--- src/rtl/pwm_decode.sv ---
// PWM duty decoder: measures high time per fixed-length window and recovers
// a debounced fade direction (ramping up/down or holding high/low).
module pwm_decode #(
    parameter int unsigned PWM_INTERVAL   = 1200,
    parameter int unsigned DEADBAND       = 3,
    parameter int unsigned STABLE_WINDOWS = 2
) (
    input  logic                            clk,
    input  logic                            rst,
    input  logic                            pwm_in,
    output logic [$clog2(PWM_INTERVAL)-1:0] duty_value,
    output logic                            duty_valid,
    output logic [1:0]                      state_out,
    output logic                            state_valid
);

    localparam int unsigned DW = $clog2(PWM_INTERVAL);
    localparam int unsigned CW = $clog2(PWM_INTERVAL + 1);
    localparam int unsigned EW = CW + 1;
    localparam int unsigned MW = $clog2(STABLE_WINDOWS + 1);

    typedef enum logic [1:0] {
        ST_INC  = 2'b00,
        ST_DEC  = 2'b01,
        ST_HIGH = 2'b10,
        ST_LOW  = 2'b11
    } fade_e;

    logic [1:0]    sync_q;
    logic          pwm_s;
    logic [DW-1:0] win_cnt, win_nxt;
    logic [CW-1:0] high_cnt, high_nxt;
    logic [DW-1:0] ref_q, ref_nxt;
    logic          ref_valid, ref_valid_nxt;
    fade_e         pend_q, pend_nxt;
    logic [MW-1:0] match_cnt, match_nxt, match_new;
    fade_e         state_q, state_nxt;
    logic          state_valid_nxt;
    logic [DW-1:0] duty_nxt;
    logic          duty_valid_nxt;

    logic          win_end;
    logic [EW-1:0] sum_e;
    logic [DW-1:0] v;
    logic [EW-1:0] v_e, ref_e;
    logic          cls_hit;
    fade_e         cls;

    assign pwm_s     = sync_q[1];
    assign state_out = state_q;

    // Two-flop synchronizer for the asynchronous PWM input
    always_ff @(posedge clk) begin
        if (rst) sync_q <= 2'b00;
        else     sync_q <= {sync_q[0], pwm_in};
    end

    // Window-end value (clamped) and its classification against the reference
    always_comb begin
        win_end = (win_cnt == DW'(PWM_INTERVAL - 1));
        sum_e   = EW'(high_cnt) + EW'(pwm_s);
        v       = (sum_e > EW'(PWM_INTERVAL - 1)) ? DW'(PWM_INTERVAL - 1) : sum_e[DW-1:0];
        v_e     = EW'(v);
        ref_e   = EW'(ref_q);
        cls_hit = 1'b1;
        cls     = ST_LOW;
        if (v_e >= EW'(PWM_INTERVAL - 1 - DEADBAND))  cls = ST_HIGH;
        else if (v_e <= EW'(DEADBAND))                cls = ST_LOW;
        else if (v_e > ref_e + EW'(DEADBAND))         cls = ST_INC;
        else if (v_e + EW'(DEADBAND) < ref_e)         cls = ST_DEC;
        else                                          cls_hit = 1'b0;
    end

    // Next-state: window counting, duty capture, reference and debounce
    always_comb begin
        win_nxt         = win_cnt + DW'(1);
        high_nxt        = high_cnt + CW'(pwm_s);
        duty_nxt        = duty_value;
        duty_valid_nxt  = 1'b0;
        ref_nxt         = ref_q;
        ref_valid_nxt   = ref_valid;
        pend_nxt        = pend_q;
        match_nxt       = match_cnt;
        match_new       = match_cnt;
        state_nxt       = state_q;
        state_valid_nxt = state_valid;
        if (win_end) begin
            win_nxt        = '0;
            high_nxt       = '0;
            duty_nxt       = v;
            duty_valid_nxt = 1'b1;
            if (!ref_valid) begin
                ref_nxt       = v;
                ref_valid_nxt = 1'b1;
            end else if (cls_hit) begin
                ref_nxt = v;
                if (cls == pend_q) begin
                    match_new = (match_cnt == MW'(STABLE_WINDOWS)) ? match_cnt
                                                                   : match_cnt + MW'(1);
                end else begin
                    pend_nxt  = cls;
                    match_new = MW'(1);
                end
                match_nxt = match_new;
                if (match_new == MW'(STABLE_WINDOWS)) begin
                    state_nxt       = cls;
                    state_valid_nxt = 1'b1;
                end
            end
        end
    end

    // State and output registers
    always_ff @(posedge clk) begin
        if (rst) begin
            win_cnt     <= '0;
            high_cnt    <= '0;
            duty_value  <= '0;
            duty_valid  <= 1'b0;
            ref_q       <= '0;
            ref_valid   <= 1'b0;
            pend_q      <= ST_INC;
            match_cnt   <= '0;
            state_q     <= ST_LOW;
            state_valid <= 1'b0;
        end else begin
            win_cnt     <= win_nxt;
            high_cnt    <= high_nxt;
            duty_value  <= duty_nxt;
            duty_valid  <= duty_valid_nxt;
            ref_q       <= ref_nxt;
            ref_valid   <= ref_valid_nxt;
            pend_q      <= pend_nxt;
            match_cnt   <= match_nxt;
            state_q     <= state_nxt;
            state_valid <= state_valid_nxt;
        end
    end

endmodule

--- config.mk ---
export PLATFORM = asap7
export DESIGN_NAME = pwm_decode
export DESIGN_NICKNAME = d
export VERILOG_FILES = /design/src/rtl/pwm_decode.sv
export SDC_FILE = /design/constraint.sdc
export NUM_CORES = 1
export LEC_CHECK = 0
export BUFFER_PORTS_ARGS = -buffer_cell BUFx2_ASAP7_75t_R
export CAP_MARGIN = 20
export CORE_MARGIN = 1
export CORE_UTILIZATION = 50
export CORNER = WC
export DETAILED_ROUTE_END_ITERATION = 7
export PLACE_DENSITY = 0.71
export REMOVE_ABC_BUFFERS = 1
export SYNTH_ARGS = -nofsm -noshare
export SYNTH_HDL_FRONTEND = slang
export SYNTH_SLANG_ARGS = --single-unit
export TNS_END_PERCENT = 50
--- constraint.sdc ---
# times in ps, capacitances in fF
create_clock -name clk -period 824 [get_ports clk]
set_clock_uncertainty 20 [all_clocks]
set_input_delay 164.8 -clock clk [delete_from_list [all_inputs] [get_ports clk]]
set_output_delay 164.8 -clock clk [all_outputs]
set_load 5 [all_outputs]
# After elaboration in Yosys (flattened, before gate mapping)
# Index checks and enable logic that the tools add are counted.
# totals
register_bits	55
inputBits	3
output_inout_bits	15
elab_cells	50
# classes
n_addsub	6
magnitude_cmp	5
n_eq_ne	5
n_mux	17
bitwise	1
reduce_logical	5
# ops
op	n
2-to-1 mux 11 bit	3
adder 11 x 2 -> 12 bit (second input constant)	2
2-to-1 mux 2 bit	9
adder 11 x 1 -> 12 bit	1
greater-than comparator 11 x 12 -> 1 bit	1
greater-than comparator 12 x 11 -> 1 bit (second input constant)	1
< comparator 12 x 11 -> 1 bit	1
adder 11 x 1 -> 11 bit	1
adder 11 x 1 -> 11 bit (second input constant)	1
equality test 11 bit (second input constant)	1
>= comparator 11 bit (second input constant)	1
less-or-equal comparator 11 x 2 -> 1 bit (second input constant)	1
AND reduction 4 bit	2
2-to-1 mux 1 bit	5
equality test 2 bit (second input constant)	2
AND reduction 3 bit	1
adder 2 x 1 -> 2 bit (second input constant)	1
equality test 2 bit	1
!= test 2 x 1 -> 1 bit (second input constant)	1
AND reduction 2 bit	1
OR reduction 2 bit	1
inverter 1 bit	1

# Depth between registers and ports, before layout
# Gate-level depths: netlist of run 1.
# depth
depth_word	16
depth_mapped	17
depth_no_buf	12

# Least setup slack after synthesis of run 1
# OpenSTA, ideal clock, no wires.
# synth_timing
path_type	reg-to-reg
start	register high_cnt[5]
end	register state_q[0], in the netlist state_out[0]
setup_ps	29.1
arrival_time_ps	842.0
t_required_ps	774.9
path_slack_ps	-67.1
stages_incl_launch_ff	15
path_buffers	2
period_less_slack_ps	891.1
cell_sequence	DFFHQNx1 -> BUFx6f -> OR5x2 -> BUFx6f -> OA21x2 -> OR3x1 -> OA211x2 -> OR5x1 -> OR5x1 -> OR4x1 -> AO221x1 -> OA211x2 -> AND2x2 -> NAND3x2 -> AO211x2
# synth_via
elab_chain_len	16
word_cells_on_any_way	23
cone_classes	2 x add/sub; 5 x order compare; 2 x eq/ne; 13 x mux; 1 x reduce/logical
# synth_rtl
item	line	rtl
from (decl)	32	logic [CW-1:0] high_cnt, high_nxt;
from (signal assigned)	128	high_cnt <= high_nxt;
adder 11 x 1 -> 12 bit *	61	sum_e = EW'(high_cnt) + EW'(pwm_s);
greater-than comparator 12 x 11 -> 1 bit	62	v = (sum_e > EW'(PWM_INTERVAL - 1)) ? DW'(PWM_INTERVAL - 1) : sum_e[DW-1:0];
2-to-1 mux 11 bit *	62	
adder 11 x 2 -> 12 bit	70	else if (v_e + EW'(DEADBAND) < ref_e) cls = ST_DEC;
< comparator 12 x 11 -> 1 bit	70	
2-to-1 mux 2 bit	70	
2-to-1 mux 2 bit	69	else if (v_e > ref_e + EW'(DEADBAND)) cls = ST_INC;
2-to-1 mux 2 bit	68	else if (v_e <= EW'(DEADBAND)) cls = ST_LOW;
2-to-1 mux 2 bit	67	if (v_e >= EW'(PWM_INTERVAL - 1 - DEADBAND)) cls = ST_HIGH;
equality test 2 bit	97	if (cls == pend_q) begin
2-to-1 mux 2 bit	97	
2-to-1 mux 2 bit	95	end else if (cls_hit) begin
2-to-1 mux 2 bit	92	if (!ref_valid) begin
2-to-1 mux 2 bit	87	if (win_end) begin
equality test 2 bit	105	if (match_new == MW'(STABLE_WINDOWS)) begin
AND reduction 4 bit (no source line)	n/a	
to (signal assigned)	135	state_q <= state_nxt;
to (decl)	37	fade_e state_q, state_nxt;
# Every way passes the cells marked *; elsewhere a longest branch is shown, timed or not. The select of a mux whose other input is x is not followed.
# A chain may end at the register's enable or synchronous reset.

# Worst setup path in the final report of run 1
# layout_timing
start	register high_cnt[2]
end	register ref_q[2]
# layout_via
elab_chain_len	11
word_cells_on_any_way	16
cone_classes	2 x add/sub; 5 x order compare; 1 x eq/ne; 7 x mux; 1 x reduce/logical
# layout_rtl
item	line	rtl
adder 11 x 1 -> 12 bit *	61	
greater-than comparator 12 x 11 -> 1 bit	62	
2-to-1 mux 11 bit *	62	
adder 11 x 2 -> 12 bit	70	
< comparator 12 x 11 -> 1 bit	70	
2-to-1 mux 1 bit	70	
2-to-1 mux 1 bit	69	
2-to-1 mux 1 bit	68	
2-to-1 mux 1 bit	67	
!= test 2 x 1 -> 1 bit (no source line)	n/a	
AND reduction 2 bit (no source line)	n/a	
to (signal assigned)	131	ref_q <= ref_nxt;
to (decl)	33	logic [DW-1:0] ref_q, ref_nxt;
# Marks and branches as above.

==> impl_metrics.tcl, run 1 <==
set metrics [dict create \
    port_buffers 17 \
    slowest_stage "OR5x2" \
    synth.yosys.seq_area_share 0.2508 \
    hp-start "sync_q[0]" \
    drc 0 \
    die_w_um 13.31 \
    finalWeightedCongestion 0.5960 \
    holdPathEnd "sync_q[1]" \
    synth_area_sq_um 63.95 \
    insertion_delay_ps 91 \
    timing.fmax_mhz 1203 \
    worst_ep_arrival_time_ps 899 \
    status "complete, but fails checks" \
    ys_ff_latch 55 \
    setup_viol 14 \
    design_area_sq_um 70.28 \
    crit_type "reg2reg" \
    cp.depth 14 \
    cts.clk_slew.worst_paths_ps 48 \
    grt_pass1_vias 4353 \
    clockBufferDepth 2 \
    avgSynthCellArea_sq_um 0.1300 \
    cap_violations 0 \
    avgViaCountPerCell 7.400 \
    grt_use_total 0.08791 \
    ant_nets 0 \
    grt_pass1_wl_um 2041 \
    powerDensity_nw_per_um2 1423 \
    multi_input_area_sq_um 40.55 \
    synth.distinct_cells 48 \
    drive_gt1_frac 0.4820 \
    start_util 0.5143 \
    regArea_sq_um 16.04 \
    row_count 41 \
    ios 18 \
    hp-class "reg2reg" \
    max_slew.worst_pin.slew_ps 129.5 \
    worst-path-buf-inv 2 \
    finalHoldViolCount 0 \
    final_cells 638 \
    worst_path_largest_cell_delay_ps 107 \
    r2r-end "ref_q[2]" \
    ys_warn_count 1 \
    whs_ps 52.88 \
    vias 4721 \
    drtIter0Drc 126 \
    r2r_start "high_cnt[2]" \
    drt-wirelength-per-cell_um 1.981 \
    drt-pass1-iter-count 4 \
    synthCells 492 \
    grt.overflow.total 0 \
    dpl_cell_area_sq_um 68.56 \
    r2r_cells 14 \
    setup_tns_ps -48.88 \
    antenna_cells 0 \
    crit_chain "OR5x2 -> BUFx6f -> OA21x2 -> OA22x2 -> XNOR2x1 -> OR5x1 -> OR5x1 -> OR4x1 -> AO221x1 -> OA21x2 -> OAI21x1 -> BUFx6f -> NAND2x1 -> OA211x2" \
    hold_buffers 0 \
    ir_drop_mv 1.656 \
    cp-end-kind "flop" \
    rsz0062_at_grt "true" \
    hpwl_um 1013 \
    startpoint_type "flop" \
    root_buffer "BUFx4" \
    crit_family "simple AND/OR/NAND/NOR gates" \
    hold_depth 1 \
    dp_cells 625 \
    reg2reg_setup_slack_ps -7 \
    cts-htree-levels 2 \
    nets 558 \
    slew_violations 0 \
    die_h_um 13.31 \
    required_ps 892 \
    fillers 640 \
    design.die.area_sq_um 177.1 \
    core_area_sq_um 124.3 \
    period_needed_ps 831.3 \
    cts_buffers 5 \
    cts.sinks 55 \
    grt_max_degree 28 \
    leakage_uw 1.086 \
    slew-limit-headroom 0.5954 \
    fin_ws_ps -7.270 \
    path_max_fanout 12 \
    violations "negative setup slack" \
    drt-total-wl_um 1264 \
    timing.final.crit_share 1.009 \
    cts_tree "built" \
    area_growth_pct 9.895 \
]
==> cells by family (layout without fill, tap and decap cells) <==
group / after synthesis / count (layout) / synth area share
AND/OR/NAND/NOR: 167 / 167 / 0.2581
AO/OA/AOI/OAI: 153 / 153 / 0.3067
buffers and inverters: 90 / 154 / 0.1170
adder cells (fa/ha/maj): 1 / 1 / 0.002052
XOR/XNOR: 26 / 26 / 0.06544
flip-flops: 55 / 55 / 0.2508
==> synth_stat cells (all sizes together) <==
cell type / n / share of area
AND5: 1 / 0.0018
AOI21: 7 / 0.013
AOI211: 9 / 0.025
AO32: 5 / 0.0091
MAJ: 1 / 0.0021
NOR2: 11 / 0.015
OAI22: 3 / 0.0068
AOI221: 1 / 0.0032
OR5: 10 / 0.019
OR2: 21 / 0.031
AO22: 8 / 0.016
INV: 37 / 0.026
BUF: 53 / 0.091
OA31: 4 / 0.014
OR4: 9 / 0.015
OA22: 7 / 0.016
XNOR2: 16 / 0.040
XOR2: 10 / 0.025
AO221: 6 / 0.014
OR3: 15 / 0.021
AO211: 5 / 0.018
AO31: 2 / 0.0073
AND2: 17 / 0.025
DFFHQN: 55 / 0.25
AND3: 25 / 0.034
NAND3: 1 / 0.0046
NOR3: 11 / 0.028
OA211: 28 / 0.051
AOI22: 4 / 0.0091
OAI21: 18 / 0.033
OA21: 26 / 0.041
OA221: 1 / 0.0036
AO21: 19 / 0.026
AND4: 8 / 0.013
NAND2: 38 / 0.052
==> sequential cells by signal (all words and copies together), names as in the netlist <==
name         cells
state_valid      1
sync_q           2
ref_q           11
match_cnt        2
state_out        2
high_cnt        11
duty_valid       1
win_cnt         11
duty_value      11
ref_valid        1
pend_q           2
==> layout by cell type, fill, tap and decap left out, types with 5 or more instances in the layout <==
cell type | Yosys | final
NAND2x1 | 38 | 37
OR2x2 | 17 | 17
OA21x2 | 26 | 26
AND2x2 | 16 | 15
XNOR2x2 | 15 | 15
BUFx4 | 0 | 5
DFFHQNx1 | 55 | 55
OAI21x1 | 18 | 18
BUFx6f | 18 | 8
AO21x1 | 19 | 19
AOI211x1 | 9 | 9
OA211x2 | 28 | 28
OR3x1 | 15 | 15
AND3x1 | 25 | 25
AND4x1 | 6 | 6
OR5x1 | 7 | 7
AO32x1 | 5 | 5
AO211x2 | 5 | 5
OA22x2 | 7 | 7
NOR3x1 | 11 | 11
INVx1 | 36 | 36
XOR2x2 | 10 | 10
AOI21x1 | 7 | 7
BUFx2 | 19 | 91
OR4x1 | 6 | 6
AO22x1 | 8 | 8
BUFx3 | 5 | 11
NOR2x1 | 11 | 11
==> how the worst max path moves through the flow <==
stage	startpoint	end	slack, ps
2_1_floorplan	high_cnt[5]	ref_q[0]	-157
3_3_place_gp	high_cnt[5]	state_out[0]	-17
3_5_place_dp	high_cnt[5]	state_out[0]	-27
4_1_cts	sync_q[1]	ref_q[2]	-4
5_1_grt	sync_q[1]	ref_q[3]	-30
6_report	high_cnt[2]	ref_q[2]	-7
==> cell type report <==
type,count,share of cell area
Clock buffer,6,0.008299
Clock inverter,2,0.005602
Inverter,37,0.02324
Multi-Input combinational cell,347,0.5770
Sequential cell,55,0.2282
Tap cell,82,0.03402
Timing Repair Buffer,109,0.1237
==> what timing repair did <==
item | CTS | global route
endpoints found under the hold margin | 0 | 0
endpoints found under the setup margin | 18 | 18
pin swaps | 13 | 3
setup buffers | 4 | 1
resized for setup | 6 | 4
==> routing by layer <==
layer / wire length (um) / vias to the layer above / track usage
M1: - / 1877 / -
M2: 499 / 2588 / 0.2024
M3: 641 / 232 / 0.1849
M4: 105 / 24 / 0.02148
M5: 18 / 0 / 0.01693
M6: 0 / 0 / 0
M7: 0 / - / 0
==> metrics by stage <==
step / setup WS (ps) / utilization / total power [uW]
after floorplan: -156.8 / - / 69.46
after global placement: -17.48 / 0.5514 / 70.72
after detailed placement: -27.48 / 0.5514 / 70.79
after CTS: -3.676 / 0.5634 / 100.4
after global routing: -29.62 / 0.5652 / 102.7
final: -7.270 / 0.5652 / 100.0
==> report_power, final <==
part | internal (uW) | total (uW) | switching, uW
Sequential | 62.2 | 62.7 | 0.392
Clock | 10.8 | 32.0 | 21.2
Combinational | 1.83 | 5.32 | 2.56
Power figures use the tool's default switching activity.
==> run 2, diff against run 1 <==
- BUFFER_PORTS_ARGS: -buffer_cell BUFx2_ASAP7_75t_R -> -buffer_cell BUFx3_ASAP7_75t_R
==> impl_metrics.tcl, run 2 (synthesis results as in run 1) <==
set metrics [dict create \
    status "complete, but fails checks" \
    violations "negative setup slack" \
    avgViaCountPerCell 7.402 \
    place_ws_ps -30.65 \
    dp_cells 630 \
    clockBufferDepth 2 \
    fin_ws_ps -18.20 \
    startpoint_type "flop" \
    drive_gt1_frac 0.4929 \
    insertion_delay_ps 91 \
    crit_type "reg2reg" \
    cp-end-kind "flop" \
    grt_pass1_wl_um 2070 \
    nets 564 \
    top_usage_layer "M2" \
    cts.sinks 55 \
    hp-class "reg2reg" \
    worst_ep_arrival_time_ps 913 \
    final_common_cell "BUFx2" \
    root_buffer "BUFx4" \
    leakage_uw 1.128 \
    cts_buffers 5 \
    drt-total-wl_um 1271 \
    drc 0 \
    crit_chain "BUFx3 -> BUFx6f -> OR5x1 -> XNOR2x2 -> OR5x1 -> AO211x2 -> OR3x1 -> OA211x2 -> OR5x2 -> AO21x1 -> OA21x2 -> OAI21x1 -> BUFx6f -> NAND2x1 -> OA211x2" \
    slowest_stage "DFFHQNx1" \
    ios 18 \
    grt_use_total 0.08837 \
    final_cells 644 \
    slew_violations 0 \
    path_max_fanout 14 \
    slew-limit-headroom 0.5806 \
    core_area_sq_um 124.3 \
    drtIter0Drc 92 \
    drt-pass1-iter-count 4 \
    max_slew.worst_pin.slew_ps 134.2 \
    start_util 0.5143 \
    ir_drop_mv 1.626 \
    setup_viol 13 \
    drt-wirelength-per-cell_um 1.974 \
    period_needed_ps 842.2 \
    setup_tns_ps -178.1 \
    use_m3 0.1914 \
    area_growth_pct 12.13 \
    cts_tree "built" \
    cap_violations 0 \
    cts-htree-levels 2 \
    die_w_um 13.31 \
    grt_pass1_vias 4453 \
    whs_ps 53.06 \
    grt.overflow.total 0 \
    m4_usage 0.01857 \
    vias 4767 \
    cts.clk_slew.worst_paths_ps 50 \
    port_buffers 17 \
    hold_buffers 0 \
    rsz0062_at_grt "true" \
    finalWeightedCongestion 0.6318 \
    hpwl_um 1016 \
    die_h_um 13.31 \
    design.die.area_sq_um 177.1 \
    required_ps 894 \
    layout_common_cells "BUFx2 (77), DFFHQNx1 (55), INVx1 (36), NAND2x1 (36)" \
    ant_nets 0 \
    grt_max_degree 27 \
    antenna_cells 0 \
    powerDensity_nw_per_um2 1541 \
    finalHoldViolCount 0 \
    worst_path_largest_cell_delay_ps 90 \
    grtUsagem2 0.2000 \
    timing.final.crit_share 1.022 \
    timing.fmax_mhz 1187 \
    row_count 41 \
]
run 2: report_power, final:
part | internal [uW] | leakage [uW] | switching, uW
Combinational | 2.06 | 0.964 | 2.57
Sequential | 62.2 | 0.141 | 0.394
Clock | 19.9 | 0.0228 | 22.3
Total | 84.2 | 1.13 | 25.2
run 2: worst paths after layout:
path | start | to | slack (ps) | cells after the start
setup / recovery | high_cnt[2] | ref_q[1] | -18 | 15
hold / removal | sync_q[0] | sync_q[1] | 53 | 1
setup reg to reg | high_cnt[2] | ref_q[1] | -18 | 15
hold reg to reg | sync_q[0] | sync_q[1] | 53 | 1
run 2: layer usage:
metal	wire length (um)	up-vias	part of all wire
M1	-	1892	-
M2	487	2609	0.38
M3	665	247	0.52
M4	98	19	0.077
M5	20	0	0.016
M6	0	0	0
M7	0	-	0
run 2: area by class of cell:
type	instances	area, sq um
clock inverters	2	0.4228
repair buffers	114	9.346
fillers	669	52.63
inverters	37	1.633
well taps	82	2.391
clock buffers	6	0.9477
multi-input cells	348	40.93
flip-flops and latches	55	16.04
run 2: through the flow:
stage               cell area (sq um)  utilization  total power (uW)
floorplan                       58.10            -             69.46
global placement                69.04       0.5552             70.93
detailed placement              69.04       0.5552             70.99
CTS                             71.28       0.5733             111.3
global route                    71.70       0.5767             113.7
finish                          71.70       0.5767             110.5
run 2: timing repair:
| action | 4_1_cts | 5_1_grt |
|---|---|---|
| setup buffers | 3 | 2 |
| setup endpoints to repair | 18 | 18 |
| pin swaps | 14 | 5 |
| gates resized for setup | 17 | 5 |
| cloned | 0 | 1 |
run 2: critical path: cells and delay by family (launching register included):
kind                      cells  cell delay, ps
AOI/OAI and AO/OA             6             269
xor gates and xnor gates      1              47
buffers and inverters         3             108
DFF                           1              90
and+or+nand+nor               5             303
==> run 3, diff against run 2 <==
- REMOVE_ABC_BUFFERS: 1 -> unset
==> impl_metrics.tcl, run 3 (synthesis results as in run 1) <==
set metrics [dict create \
    status "complete, but fails checks" \
    violations "negative setup slack" \
    ir_drop_mv 1.440 \
    startpoint_type "flop" \
    drive_gt1_frac 0.4707 \
    cp-end-kind "flop" \
    timing.final.crit_share 1.022 \
    regArea_sq_um 16.04 \
    place_ws_ps -11.10 \
    path_max_fanout 16 \
    cap_violations 0 \
    cts.clk_slew.worst_paths_ps 50 \
    worst_ep_arrival_time_ps 912 \
    final_common_cell "BUFx2" \
    cts_buffers 5 \
    vias 4693 \
    ios 18 \
    grt.overflow.total 0 \
    worst_path_largest_cell_delay_ps 94 \
    leakage_uw 1.074 \
    rsz0062_at_grt "true" \
    cts.sinks 55 \
    die_h_um 13.31 \
    cts-htree-levels 2 \
    required_ps 894 \
    fin_ws_ps -18.19 \
    slowest_stage "DFFHQNx1" \
    die_w_um 13.31 \
    drt-total-wl_um 1267 \
    insertion_delay_ps 91 \
    start_util 0.5143 \
    hpwl_um 998.3 \
    cts_tree "built" \
    nets 548 \
    powerDensity_nw_per_um2 1593 \
    finalWeightedCongestion 0.6112 \
    crit_family "simple AND/OR/NAND/NOR gates" \
    layout_common_cells "BUFx2 (67), DFFHQNx1 (55), NAND2x1 (38), INVx1 (36), BUFx3 (29)" \
    drtIter0Drc 120 \
    dp_cells 616 \
    design_area_sq_um 69.77 \
    drt-wirelength-per-cell_um 2.018 \
    clockBufferDepth 2 \
    area_growth_pct 9.097 \
    core_area_sq_um 124.3 \
    grt_pass1_vias 4267 \
    timing.fmax_mhz 1187 \
    avgViaCountPerCell 7.473 \
    slew-limit-headroom 0.2933 \
    design.die.area_sq_um 177.1 \
    grt_pass1_wl_um 2006 \
    multi_input_area_sq_um 40.62 \
    grt_use_total 0.08612 \
    ant_nets 0 \
    drt-pass1-iter-count 4 \
    period_needed_ps 842.2 \
    slew_violations 0 \
    drc 0 \
    max_slew.worst_pin.slew_ps 226.1 \
    synth_nets 495 \
    row_count 41 \
    port_buffers 17 \
    final_cells 628 \
    setup_viol 17 \
    hp-class "reg2reg" \
    antenna_cells 0 \
    fillers 657 \
    grt_max_degree 22 \
    crit_chain "BUFx3 -> OR4x1 -> OR3x1 -> AO22x2 -> OR5x2 -> AO21x1 -> OR5x1 -> OR4x1 -> AO221x1 -> OA21x2 -> OAI21x1 -> BUFx6f -> NAND2x1 -> OA211x2" \
    root_buffer "BUFx4" \
    crit_type "reg2reg" \
    crit_top_cell "OR4x1" \
    worst-path-buf-inv 2 \
    dpl_cell_area_sq_um 67.97 \
    finalHoldViolCount 0 \
]
==> run 3: changes by cell type in the layout (fill, tap and decap cells not counted), sizes merged <==
cell and delta:
BUF -16
==> run 3: path summary, 6_finish.rpt <==
check	depth (start not counted)	endpoint	slack, ps	from
worst max register to register	14	ref_q[2]	-18	high_cnt[0]
worst min register to register	1	sync_q[1]	53	sync_q[0]
worst max-delay path	14	ref_q[2]	-18	high_cnt[0]
worst min-delay path	1	sync_q[1]	53	sync_q[0]
==> run 3: power by group <==
part	internal [uW]	switching (uW)
Clock	19.9	22.9
Combinational	2.00	2.60
Sequential	62.2	0.394
Total	84.1	25.9
==> run 3: worst register-to-register path, stage by stage (launching register included) <==
cell	delay [ps]
DFFHQNx1	94
BUFx3	37
OR4x1	81
OR3x1	58
AO22x2	44
OR5x2	85
AO21x1	42
OR5x1	67
OR4x1	76
AO221x1	59
OA21x2	33
OAI21x1	28
BUFx6f	44
NAND2x1	20
OA211x2	53
==> run 3: repair_timing <==
item                       in CTS  in global routing
resized for setup               5                  1
pin swaps                      10                  4
setup buffers                   1                  2
setup endpoints to repair      17                 17
hold buffers                    0                  0
gates cloned                    0                  1
==> run 3: per-stage QoR <==
step           TNS [ps]  power [uW]  hold slack (ps)  utilization
2_1_floorplan    -658.5       70.31            51.58            -
3_3_place_gp     -15.18       70.89            54.48       0.5467
3_5_place_dp     -79.02       70.95            55.27       0.5467
4_1_cts          -188.4       111.6            54.75       0.5589
5_1_grt          -498.5       113.1            55.09       0.5611
6_report         -216.6       111.1            52.76       0.5611
==> run 3: metal layers <==
layer / up-vias / share of wire / routed length [um] / track usage
M5: 0 / 0.012 / 15 / 0.01554
M1: 1859 / - / - / -
M3: 191 / 0.52 / 661 / 0.1866
M2: 2624 / 0.40 / 502 / 0.1947
M6: 0 / 0 / 0 / 0
M7: - / 0 / 0 / 0
M4: 19 / 0.069 / 87 / 0.01902
==> run 3: cell type report <==
cell class / count / share of cell area
multi-input combinational: 348 / 0.5822
sequential: 55 / 0.2299
timing repair buffer: 98 / 0.1106
tap: 82 / 0.03427
inverter: 37 / 0.02341
clock buffer: 6 / 0.01358
clock inverter: 2 / 0.006061
